==> config.mk <==
export PLATFORM = asap7
export DESIGN_NAME = alu_seq
export DESIGN_NICKNAME = d
export VERILOG_FILES = /design/src/rtl/alu_seq.sv
export SDC_FILE = /design/constraint.sdc
export NUM_CORES = 1
export LEC_CHECK = 0
export BUFFER_PORTS_ARGS = -buffer_cell BUFx4_ASAP7_75t_R
export CAP_MARGIN = 0
export CORE_MARGIN = 1
export CORE_UTILIZATION = 54
export CORNER = BC
export CTS_BUF_LIST = BUFx4_ASAP7_75t_R BUFx8_ASAP7_75t_R BUFx16f_ASAP7_75t_R
export DETAILED_ROUTE_END_ITERATION = 8
export GPL_TIMING_DRIVEN = 0
export PLACE_DENSITY = 0.84
export RECOVER_POWER = 25
export SLEW_MARGIN = 20
export SYNTH_ARGS = -nofsm -noshare
export SYNTH_HDL_FRONTEND = slang
export SYNTH_SLANG_ARGS = --single-unit
==> constraint.sdc <==
# times in ps, capacitances in fF
create_clock -name i_clk -period 370 [get_ports i_clk]
set_input_delay 55.5 -clock i_clk [delete_from_list [all_inputs] [get_ports i_clk]]
set_output_delay 55.5 -clock i_clk [all_outputs]
set_load 2 [all_outputs]
==> src/rtl/alu_seq.sv <==
// Registered ALU for the 6502-family datapath: single-cycle binary ops plus
// sequential BCD add/subtract that corrects one nibble per clock.
module alu_seq #(
    parameter int DATA_W     = 8,
    parameter bit DECIMAL_EN = 1'b1
) (
    input  logic              i_clk,
    input  logic              i_rst,
    input  logic              op_valid,
    input  logic [2:0]        op,
    input  logic [DATA_W-1:0] ai,
    input  logic [DATA_W-1:0] bi,
    input  logic              cin,
    output logic [DATA_W-1:0] add,
    output logic              acr,
    output logic              avr,
    output logic              hc,
    output logic              busy,
    output logic              done
);

    localparam int NIB = DATA_W / 4;
    localparam int CW  = (NIB > 1) ? $clog2(NIB) : 1;
    localparam int RW  = DATA_W - 4;

    typedef enum logic {IDLE, DEC} state_t;

    state_t            state, state_nxt;
    logic [CW-1:0]     cnt;

    // Latched decimal operands, shifted right one nibble per step.
    logic [DATA_W-1:0] ai_q, bi_q;
    logic              c_q, sub_q, hc_q, avr_q;
    logic [RW-1:0]     res_q;

    logic [DATA_W:0]   sum_w;
    logic              sum_ovf;
    logic [DATA_W-1:0] bin_res;
    logic              bin_acr, bin_avr, bin_hc;

    logic [3:0]        step_a, step_b;
    logic              step_c, step_sub;
    logic [4:0]        step;

    logic              is_dec, accept, start_dec, bin_wr, last;

    // Returns {carry_out, corrected_nibble} for one BCD digit.
    function automatic logic [4:0] bcd_step(input logic [3:0] a, input logic [3:0] b,
                                            input logic c, input logic sub);
        logic [4:0] t;
        logic [4:0] r;
        t = {1'b0, a} + {1'b0, b} + {4'b0000, c};
        if (!sub)
            r = (t > 5'd9) ? {1'b1, t[3:0] + 4'd6} : {1'b0, t[3:0]};
        else
            r = t[4] ? {1'b1, t[3:0]} : {1'b0, t[3:0] - 4'd6};
        return r;
    endfunction

    always_comb begin
        sum_w   = {1'b0, ai} + {1'b0, bi} + {{DATA_W{1'b0}}, cin};
        sum_ovf = (ai[DATA_W-1] == bi[DATA_W-1]) && (sum_w[DATA_W-1] != ai[DATA_W-1]);
        bin_res = sum_w[DATA_W-1:0];
        bin_acr = sum_w[DATA_W];
        bin_avr = sum_ovf;
        // Carry into bit 4 recovered from the sum bit and both operand bits.
        bin_hc  = sum_w[4] ^ ai[4] ^ bi[4];
        case (op)
            3'b001: begin bin_res = ai & bi; bin_acr = 1'b0; bin_avr = 1'b0; bin_hc = 1'b0; end
            3'b010: begin bin_res = ai | bi; bin_acr = 1'b0; bin_avr = 1'b0; bin_hc = 1'b0; end
            3'b011: begin bin_res = ai ^ bi; bin_acr = 1'b0; bin_avr = 1'b0; bin_hc = 1'b0; end
            3'b100: begin
                bin_res = {cin, ai[DATA_W-1:1]};
                bin_acr = ai[0]; bin_avr = 1'b0; bin_hc = 1'b0;
            end
            3'b101: begin
                bin_res = {ai[DATA_W-2:0], cin};
                bin_acr = ai[DATA_W-1]; bin_avr = 1'b0; bin_hc = 1'b0;
            end
            default: ;
        endcase
    end

    always_comb begin
        if (state == IDLE) begin
            step_a   = ai[3:0];
            step_b   = bi[3:0];
            step_c   = cin;
            step_sub = op[0];
        end else begin
            step_a   = ai_q[3:0];
            step_b   = bi_q[3:0];
            step_c   = c_q;
            step_sub = sub_q;
        end
        step = bcd_step(step_a, step_b, step_c, step_sub);
    end

    always_comb begin
        is_dec    = DECIMAL_EN && (op[2:1] == 2'b11);
        accept    = (state == IDLE) && op_valid;
        start_dec = accept && is_dec;
        bin_wr    = accept && !is_dec;
        last      = (state == DEC) && (cnt == CW'(NIB - 1));
        state_nxt = state;
        case (state)
            IDLE:    if (start_dec) state_nxt = DEC;
            DEC:     if (last)      state_nxt = IDLE;
            default: state_nxt = IDLE;
        endcase
    end

    always_ff @(posedge i_clk) begin
        if (i_rst) state <= IDLE;
        else       state <= state_nxt;
    end

    assign busy = (state == DEC);

    always_ff @(posedge i_clk) begin
        if (i_rst) begin
            cnt  <= '0;
            add  <= '0;
            acr  <= 1'b0;
            avr  <= 1'b0;
            hc   <= 1'b0;
            done <= 1'b0;
        end else begin
            done <= bin_wr || last;
            if (start_dec)         cnt <= CW'(1);
            else if (last)         cnt <= '0;
            else if (state == DEC) cnt <= cnt + CW'(1);
            if (bin_wr) begin
                add <= bin_res;
                acr <= bin_acr;
                avr <= bin_avr;
                hc  <= bin_hc;
            end else if (last) begin
                add <= {step[3:0], res_q};
                acr <= step[4];
                avr <= avr_q;
                hc  <= hc_q;
            end
        end
    end

    // Decimal working registers; only meaningful while an op is in flight.
    always_ff @(posedge i_clk) begin
        if (start_dec || state == DEC) begin
            ai_q  <= (state == IDLE) ? (ai >> 4) : (ai_q >> 4);
            bi_q  <= (state == IDLE) ? (bi >> 4) : (bi_q >> 4);
            c_q   <= step[4];
            res_q <= RW'({step[3:0], res_q} >> 4);
            if (state == IDLE) begin
                sub_q <= op[0];
                hc_q  <= step[4];
                avr_q <= sum_ovf;
            end
        end
    end

endmodule

==> flow_metrics.tcl, run 1 <==
set metrics [dict create \
    placedCellCount 441 \
    p_leak_uw 0.03283 \
    fp.coreArea_sq_um 72.32 \
    fin_tns_setup_ps 0 \
    crit_start "busy$_SDFF_PP0_" \
    synth_most_common_cell "INVx1" \
    setup_ws_ps 11.16 \
    outcome "complete, no violations" \
    cts_tree "done" \
    crit_fanout 10 \
    critical_path_depth 15 \
    ios 36 \
    ys_async_sr_fraction_pct 0 \
    wl_m4_um 135 \
    finalCritPeriodShare_pct 96.98 \
    drt_iter0_markers 66 \
    grtUsageTotal_pct 10.24 \
    hold_viol_final 0 \
    drc 0 \
    p_per_area_nw_per_um2 11000 \
    cts_htree_levels 2 \
    setup_violations 0 \
    wl_per_cell_um 1.998 \
    crit_family "compound AO/OA/AOI/OAI gates" \
    start_util_pct 56.51 \
    drive_gt1_share_pct 42.12 \
    grt_max_degree 11 \
    grt_pass1_wl_mm 1.492 \
    slew_headroom_pct 76.12 \
    hold_class "input pin to register" \
    synth_cells 353 \
    syn_area_sq_um 40.87 \
    die_h_um 10.70 \
    critPathCaptureType "register" \
    fmax_ghz 2.787 \
    synth_seq_area_share_pct 21.41 \
    dr_total_vias 3496 \
    die_x_um 10.70 \
    clock_path_buffers 2 \
    crit_path_end "add[6]$_SDFFE_PP0P_" \
    synthesis.nets 382 \
    whs_ps 27.68 \
    hold_start "i_rst" \
    root_buffer "BUFx4" \
    layout.nets 434 \
    rows 31 \
    rsz0062_at_grt "false" \
    rr_startpoint "busy$_SDFF_PP0_" \
    netlist.area_leader.share_pct 21.41 \
    cp_slowest_cell "DFFHQNx1" \
    syn2layout_area_growth_pct 18.94 \
    first_pass_iters 4 \
    grt_pass1_vias 3194 \
    synth_top_area_cell "DFFHQNx1" \
    path_cells "BUFx6f -> INVx1 -> BUFx6f -> AO21x1 -> FAx1 -> MAJx2 -> AO21x1 -> OA211x2 -> AOI21x1 -> FAx1 -> BUFx3 -> AND5x1 -> AOI22x1 -> OA211x2 -> AOI22x1" \
    cp_slowest_stage_delay_ps 39 \
    clkSlewWorstSetupHoldPaths_ps 16 \
    wl_m2_um 310 \
    rrSetupSlack_ps 11 \
    routed_wirelength_um 935 \
    reg2reg_depth 15 \
    period_minus_slack_ps 358.8 \
    routabilityCongestion 0.5658 \
    synth-main-ff-cell "DFFHQNx1" \
    worstMarginPinSlew_ps 76.41 \
    syn_area_per_cell_sq_um 0.1158 \
    ant_nets 0 \
    crit_buf_inv 4 \
    final_util_pct 67.22 \
    cts_buffers 5 \
    ys_top_cells_by_count "INVx1, AO21x1, DFFHQNx1" \
    ys_seq_elements 30 \
    dp_worst_setup_slack_ps -59.72 \
    vdd_ir_drop_max_mv 2.832 \
    routed_via_density 7.470 \
    die_area_sq_um 114.5 \
    clk_latency_ps 41 \
    cts.sinks 30 \
    skew_ps 2.295 \
    timing.rr.end "add[6]$_SDFFE_PP0P_" \
    ys_top_cells_by_area "DFFHQNx1, OA21x2, AO21x1" \
    dp_hpwl_um 720.8 \
    portBuffers 26 \
    slew_violations 0 \
    grt.overflow.total 0 \
    yosysUniqueCellTypes 39 \
    cap_violations 0 \
    worst_setup_path_start_kind "register" \
    arrival_ps 390 \
    path_class "register to register" \
    worstPathRequired_ps 402 \
    finalNonFillerCells 468 \
    yosys_warnings 1 \
    n_antenna_cell 0 \
    dr_wl_m3_um 469 \
]
[where the power goes]
part	internal, uW	switching [uW]
Clock	69.4	47.0
Combinational	126	118
Sequential	158	16.1
[area by class of cell]
class | instances | area, sq um
plain buffers | 24 | 2.493
multi-input cells | 254 | 28.18
inverters | 44 | 1.925
well taps | 62 | 1.808
flip-flops and latches | 30 | 8.748
clock inverters | 1 | 0.05832
clock buffers | 7 | 1.006
fillers | 408 | 23.71
repair buffers | 46 | 4.389
[metal layers]
layer	up-vias	GRT usage (%)	share of wire, %
M7	-	0	0
M6	0	0	0
M5	0	1.838	2.0
M4	20	2.741	14
M3	291	21.12	50
M2	1849	23.67	33
M1	1336	-	-
[cell usage in the layout, fill, tap and decap left out, types with 18 or more instances in the layout]
cell type and instances:
BUFx2 18, NAND2x1 21, BUFx3 19, AND3x1 27, OA21x2 29, INVx1 44, BUFx4 31, DFFHQNx1 30
AND2x2 19, AO21x1 30
[flip-flops by register name (all words and copies together) (netlist names)]
signal,count
add,8
ai_q,4
bi_q,4
res_q,4
acr,1
avr,1
avr_q,1
busy,1
c_q,1
cnt,1
done,1
hc,1
hc_q,1
sub_q,1
[cell families after synthesis]
family          Yosys count  share of synthesized area (%)
flops                    30                          21.41
fa+ha+maj                11                          4.602
compound gates          118                          33.68
simple gates            113                          25.79
xor+xnor                 12                          4.745
buf+inv                  69                          9.775
[how the worst min path moves through the flow]
stage,endpoint,slack [ps],depth (start not counted)
2_1_floorplan,res_q[2]$_DFFE_PP_,36,1
6_report,add[7]$_SDFFE_PP0P_,28,2
5_1_grt,add[7]$_SDFFE_PP0P_,28,2
4_1_cts,add[7]$_SDFFE_PP0P_,27,2
3_3_place_gp,res_q[2]$_DFFE_PP_,37,1
3_5_place_dp,res_q[2]$_DFFE_PP_,37,1
[timing repair]
action                                  in CTS  in global routing
pin swaps                                    4                  3
gates cloned                                 0                  0
setup buffers                                7                 13
endpoints found under the setup margin       9                  7
hold buffers                                 0                  0
hold endpoints to repair                     0                  0
gates resized for setup                      1                  2
[per-stage QoR]
stage / power (uW) / cell area, sq um
6_report: 534.7 / 48.61
5_1_grt: 548.1 / 48.61
3_3_place_gp: 403.4 / 45.84
2_1_floorplan: 367.6 / 41.38
3_5_place_dp: 405.8 / 45.84
4_1_cts: 527.2 / 47.57
(Power assumes the default switching activity.)
==> run 2, diff against run 1 <==
--- a/config.mk
+++ b/config.mk
@@ -13,6 +13,7 @@
 export CTS_BUF_LIST = BUFx4_ASAP7_75t_R BUFx8_ASAP7_75t_R BUFx16f_ASAP7_75t_R
 export DETAILED_ROUTE_END_ITERATION = 8
 export GPL_TIMING_DRIVEN = 0
+export MAX_ROUTING_LAYER = M5
 export PLACE_DENSITY = 0.84
 export RECOVER_POWER = 25
 export SLEW_MARGIN = 20
==> flow_metrics.tcl, run 2 (synthesis gave the netlist of run 1 again) <==
set metrics [dict create \
    grt.overflow.total 0 \
    layout_commonest_cell "INVx1" \
    fillers 408 \
    drive_gt1_share_pct 42.12 \
    worstMarginPinSlew_ps 76.15 \
    first_pass_iters 4 \
    finalCritPeriodShare_pct 97.14 \
    clock_path_buffers 2 \
    worstPathRequired_ps 401 \
    hold_class "input pin to register" \
    slew_headroom_pct 76.20 \
    clk_latency_ps 40 \
    drt_iter0_markers 99 \
    arrival_ps 391 \
    grt_pass1_vias 3176 \
    period_minus_slack_ps 359.4 \
    cap_violations 0 \
    crit_fanout 10 \
    fin_tns_setup_ps 0 \
    root_buffer "BUFx4" \
    finalNonFillerCells 468 \
    final_cell_mix "INVx1, BUFx4, AO21x1, DFFHQNx1, OA21x2" \
    skew_ps 1.952 \
    portBuffers 26 \
    rows 31 \
    start_util_pct 56.51 \
    routed_wirelength_um 934 \
    syn2layout_area_growth_pct 18.94 \
    ios 36 \
    outcome "complete, no violations" \
    setup_ws_ps 10.60 \
    wl_per_cell_um 1.996 \
    grt_pass1_wl_mm 1.497 \
    placedCellCount 441 \
    fp.coreArea_sq_um 72.32 \
    hold_viol_final 0 \
    dr_total_vias 3417 \
    die_h_um 10.70 \
    cts_htree_levels 2 \
    p_per_area_nw_per_um2 11000 \
    rsz0062_at_grt "false" \
    cts_tree "done" \
    layout.nets 434 \
    cts.sinks 30 \
    n_antenna_cell 0 \
    power_uw 534.6 \
    dp_hpwl_um 720.8 \
    drc 0 \
    grtUsageTotal_pct 13.33 \
    worst_setup_path_start_kind "register" \
    vdd_ir_drop_max_mv 2.831 \
    clkSlewWorstSetupHoldPaths_ps 16 \
    die_x_um 10.70 \
    setup_violations 0 \
    critPathCaptureType "register" \
    fmax_ghz 2.782 \
    path_class "register to register" \
    p_leak_uw 0.03283 \
    largest_register_ffs 8 \
    ant_nets 0 \
    top_register "add" \
    grt_max_degree 11 \
    dp_worst_setup_slack_ps -59.85 \
    routed_via_density 7.301 \
    die_area_sq_um 114.5 \
    slew_violations 0 \
    routabilityCongestion 0.6178 \
    cts_buffers 5 \
]
## run 2: where the power goes
| part | total, uW | internal (uW) | switching (uW) |
|---|---|---|---|
| Combinational | 244 | 126 | 118 |
| Clock | 116 | 69.4 | 47.1 |
| Sequential | 174 | 158 | 16.0 |
## run 2: layout make-up
class | count | area, sq um | share of cell area [%]
Buffer | 24 | 2.493 | 5.129
Timing Repair Buffer | 46 | 4.389 | 9.028
Tap cell | 62 | 1.808 | 3.719
Inverter | 44 | 1.925 | 3.959
Sequential cell | 30 | 8.748 | 18.00
Clock inverter | 1 | 0.05832 | 0.1200
Multi-Input combinational cell | 254 | 28.18 | 57.98
Clock buffer | 7 | 1.006 | 2.070
## run 2: metal layers
layer  global-route usage [%]  wire, um  up-vias
M5                      1.725        17        0
M7                          -         0        -
M2                      24.35       328     1777
M3                      21.09       467      277
M4                      2.092       120       27
M6                          -         0        0
M1                          -         -     1336
## run 2: metrics by stage
step                instance area, sq um  utilization (%)  hold WS (ps)
floorplan                          41.38                -         35.56
global placement                   45.84            63.39         36.54
detailed placement                 45.84            63.39         36.61
CTS                                47.57            65.79         27.30
global route                       48.61            67.22         28.07
finish                             48.61            67.22         27.59
## run 2: path summary, 6_finish.rpt
kind / start / end / slack [ps] / depth (start not counted)
worst max register to register: busy$_SDFF_PP0_ / add[6]$_SDFFE_PP0P_ / 11 / 15
worst max-delay path: busy$_SDFF_PP0_ / add[6]$_SDFFE_PP0P_ / 11 / 15
worst min register to register: res_q[2]$_DFFE_PP_ / res_q[2]$_DFFE_PP_ / 38 / 1
worst min-delay path: i_rst / add[7]$_SDFFE_PP0P_ / 28 / 2
## run 2: critical path: stages (launching register included)
cell and delay [ps]:
DFFHQNx1 39, BUFx6f 18, INVx1 18, BUFx6f 20
AO21x1 19, FAx1 21, MAJx2 25, AO21x1 14
OA211x2 26, AOI21x1 13, FAx1 35, BUFx3 18
AND5x1 30, AOI22x1 12, OA211x2 27, AOI22x1 10
## run 2: what timing repair did
item / 4_1_cts / 5_1_grt
gates resized for setup: 1 / 2
hold buffers: 0 / 0
pin swaps: 4 / 3
setup endpoints to repair: 9 / 7
cloned: 0 / 0
setup buffers: 7 / 13
==> run 3, diff against run 2 <==
--- a/config.mk
+++ b/config.mk
@@ -7,8 +7,10 @@
 export LEC_CHECK = 0
 export BUFFER_PORTS_ARGS = -buffer_cell BUFx4_ASAP7_75t_R
 export CAP_MARGIN = 0
+export CELL_PAD_IN_SITES_DETAIL_PLACEMENT = 0
+export CELL_PAD_IN_SITES_GLOBAL_PLACEMENT = 1
 export CORE_MARGIN = 1
-export CORE_UTILIZATION = 54
+export CORE_UTILIZATION = 42
 export CORNER = BC
 export CTS_BUF_LIST = BUFx4_ASAP7_75t_R BUFx8_ASAP7_75t_R BUFx16f_ASAP7_75t_R
 export DETAILED_ROUTE_END_ITERATION = 8
==> flow_metrics.tcl, run 3 (synthesis gave the netlist of run 1 again) <==
set metrics [dict create \
    outcome "complete, no violations" \
    syn2layout_area_growth_pct 17.94 \
    grt_max_degree 11 \
    die_h_um 11.86 \
    reg2reg_depth 18 \
    drive_gt1_share_pct 40.95 \
    hold_class "input pin to register" \
    clock_path_buffers 2 \
    ant_nets 0 \
    layout_commonest_cell "INVx1" \
    final_cell_mix "INVx1, BUFx4, AO21x1, DFFHQNx1, OA21x2" \
    root_buffer "BUFx4" \
    period_minus_slack_ps 359.8 \
    first_pass_iters 3 \
    holdPathStages 2 \
    drc 0 \
    finalCritPeriodShare_pct 97.23 \
    slew_violations 0 \
    die_x_um 11.86 \
    critPathCaptureType "register" \
    cp_slowest_stage_delay_ps 38 \
    arrival_ps 399 \
    drt_iter0_markers 85 \
    cts.sinks 30 \
    worstPathRequired_ps 410 \
    top_register "add" \
    cts_htree_levels 2 \
    grt_pass1_wl_mm 1.519 \
    path_class "register to register" \
    routabilityCongestion 0.6066 \
    largest_register_ffs 8 \
    clkSlewWorstSetupHoldPaths_ps 16 \
    layout.nets 426 \
    rows 36 \
    n_antenna_cell 0 \
    worstMarginPinSlew_ps 76.81 \
    cts_hold_buf 0 \
    p_per_area_nw_per_um2 11020 \
    wl_per_cell_um 2.074 \
    path_cells "BUFx6f -> BUFx6f -> BUFx12f -> BUFx12f -> NOR2x2 -> AO21x1 -> FAx1 -> MAJx2 -> AO21x1 -> OA211x2 -> AOI21x1 -> FAx1 -> BUFx3 -> INVx1 -> AND3x1 -> OA21x2 -> OR4x1 -> OA211x2" \
    clk_latency_ps 41 \
    skew_ps 2.411 \
    cp_slowest_cell "DFFHQNx1" \
    hold_viol_final 0 \
    die_area_sq_um 140.8 \
    dr_total_vias 3374 \
    p_leak_uw 0.03190 \
    portBuffers 26 \
    fmax_ghz 2.780 \
    ios 36 \
    dp_hpwl_um 770.3 \
    cts_tree "done" \
    vdd_ir_drop_max_mv 3.363 \
    start_util_pct 42.78 \
    slew_headroom_pct 76.00 \
    fin_tns_setup_ps 0 \
    crit_fanout 10 \
    routed_via_density 7.179 \
    whs_ps 27.49 \
    setup_violations 0 \
    grtUsageTotal_pct 11.24 \
    fp.coreArea_sq_um 95.53 \
    cts_buffers 5 \
    grt_pass1_vias 3032 \
    cap_violations 0 \
    worst_setup_path_start_kind "register" \
    routed_wirelength_um 975 \
    grt.overflow.total 0 \
]
-- run 3: worst max-delay path: cells and delay by family, from the launching register on --
family,cells,cell delay (ps)
AND/OR/NAND/NOR,3,45
flip-flops,1,38
AO/OA/AOI/OAI,6,109
adder cells (fa/ha/maj),3,77
buffers and inverters,6,85
-- run 3: area by class of cell --
cell class,instances,area (sq um)
multi-input combinational,254,28.18
clock inverter,1,0.05832
sequential,30,8.748
tap,72,2.100
timing repair buffer,37,3.601
buffer,25,2.581
clock buffer,7,1.006
fill,550,47.33
inverter,44,1.925
-- run 3: metal layers --
layer	up-vias	routed length [um]	global-route usage [%]
M1	1320	-	-
M2	1802	378	21.03
M3	228	480	17.16
M4	24	100	2.123
M5	0	15	1.476
M6	0	0	-
M7	-	0	-
-- run 3: metrics by stage --
stage                     total power (uW)  std cells  cell area [sq um]  worst slack, ps  util, %
after global placement               405.1        451              46.13           -56.91    48.29
after floorplan                      367.6        353              41.38           -27.91        -
final                                531.0        470              48.20            10.25    50.46
after detailed placement             407.3        451              46.13           -57.60    48.29
after CTS                            528.7        465              47.72            1.267    49.95
after global routing                 547.4        470              48.20           -1.568    50.46
-- run 3: power by group --
part           leakage [uW]  total (uW)  switching [uW]  internal (uW)
clock network      0.000892         117            47.7           69.4
registers           0.00473         175            16.8            158
logic                0.0263         239             116            123
total                0.0319         531             181            350
-- run 3: final timing paths --
kind	start	endpoint	slack, ps
min	i_rst	add[7]$_SDFFE_PP0P_	27
max reg2reg	busy$_SDFF_PP0_	acr$_SDFFE_PP0P_	10
max	busy$_SDFF_PP0_	acr$_SDFFE_PP0P_	10
min reg2reg	res_q[2]$_DFFE_PP_	res_q[2]$_DFFE_PP_	37
-- run 3: repair_timing --
| item | 4_1_cts | 5_1_grt |
|---|---|---|
| setup endpoints to repair | 9 | 5 |
| gates resized for setup | 0 | 1 |
| setup buffers | 6 | 5 |
| pin swaps | 3 | 3 |
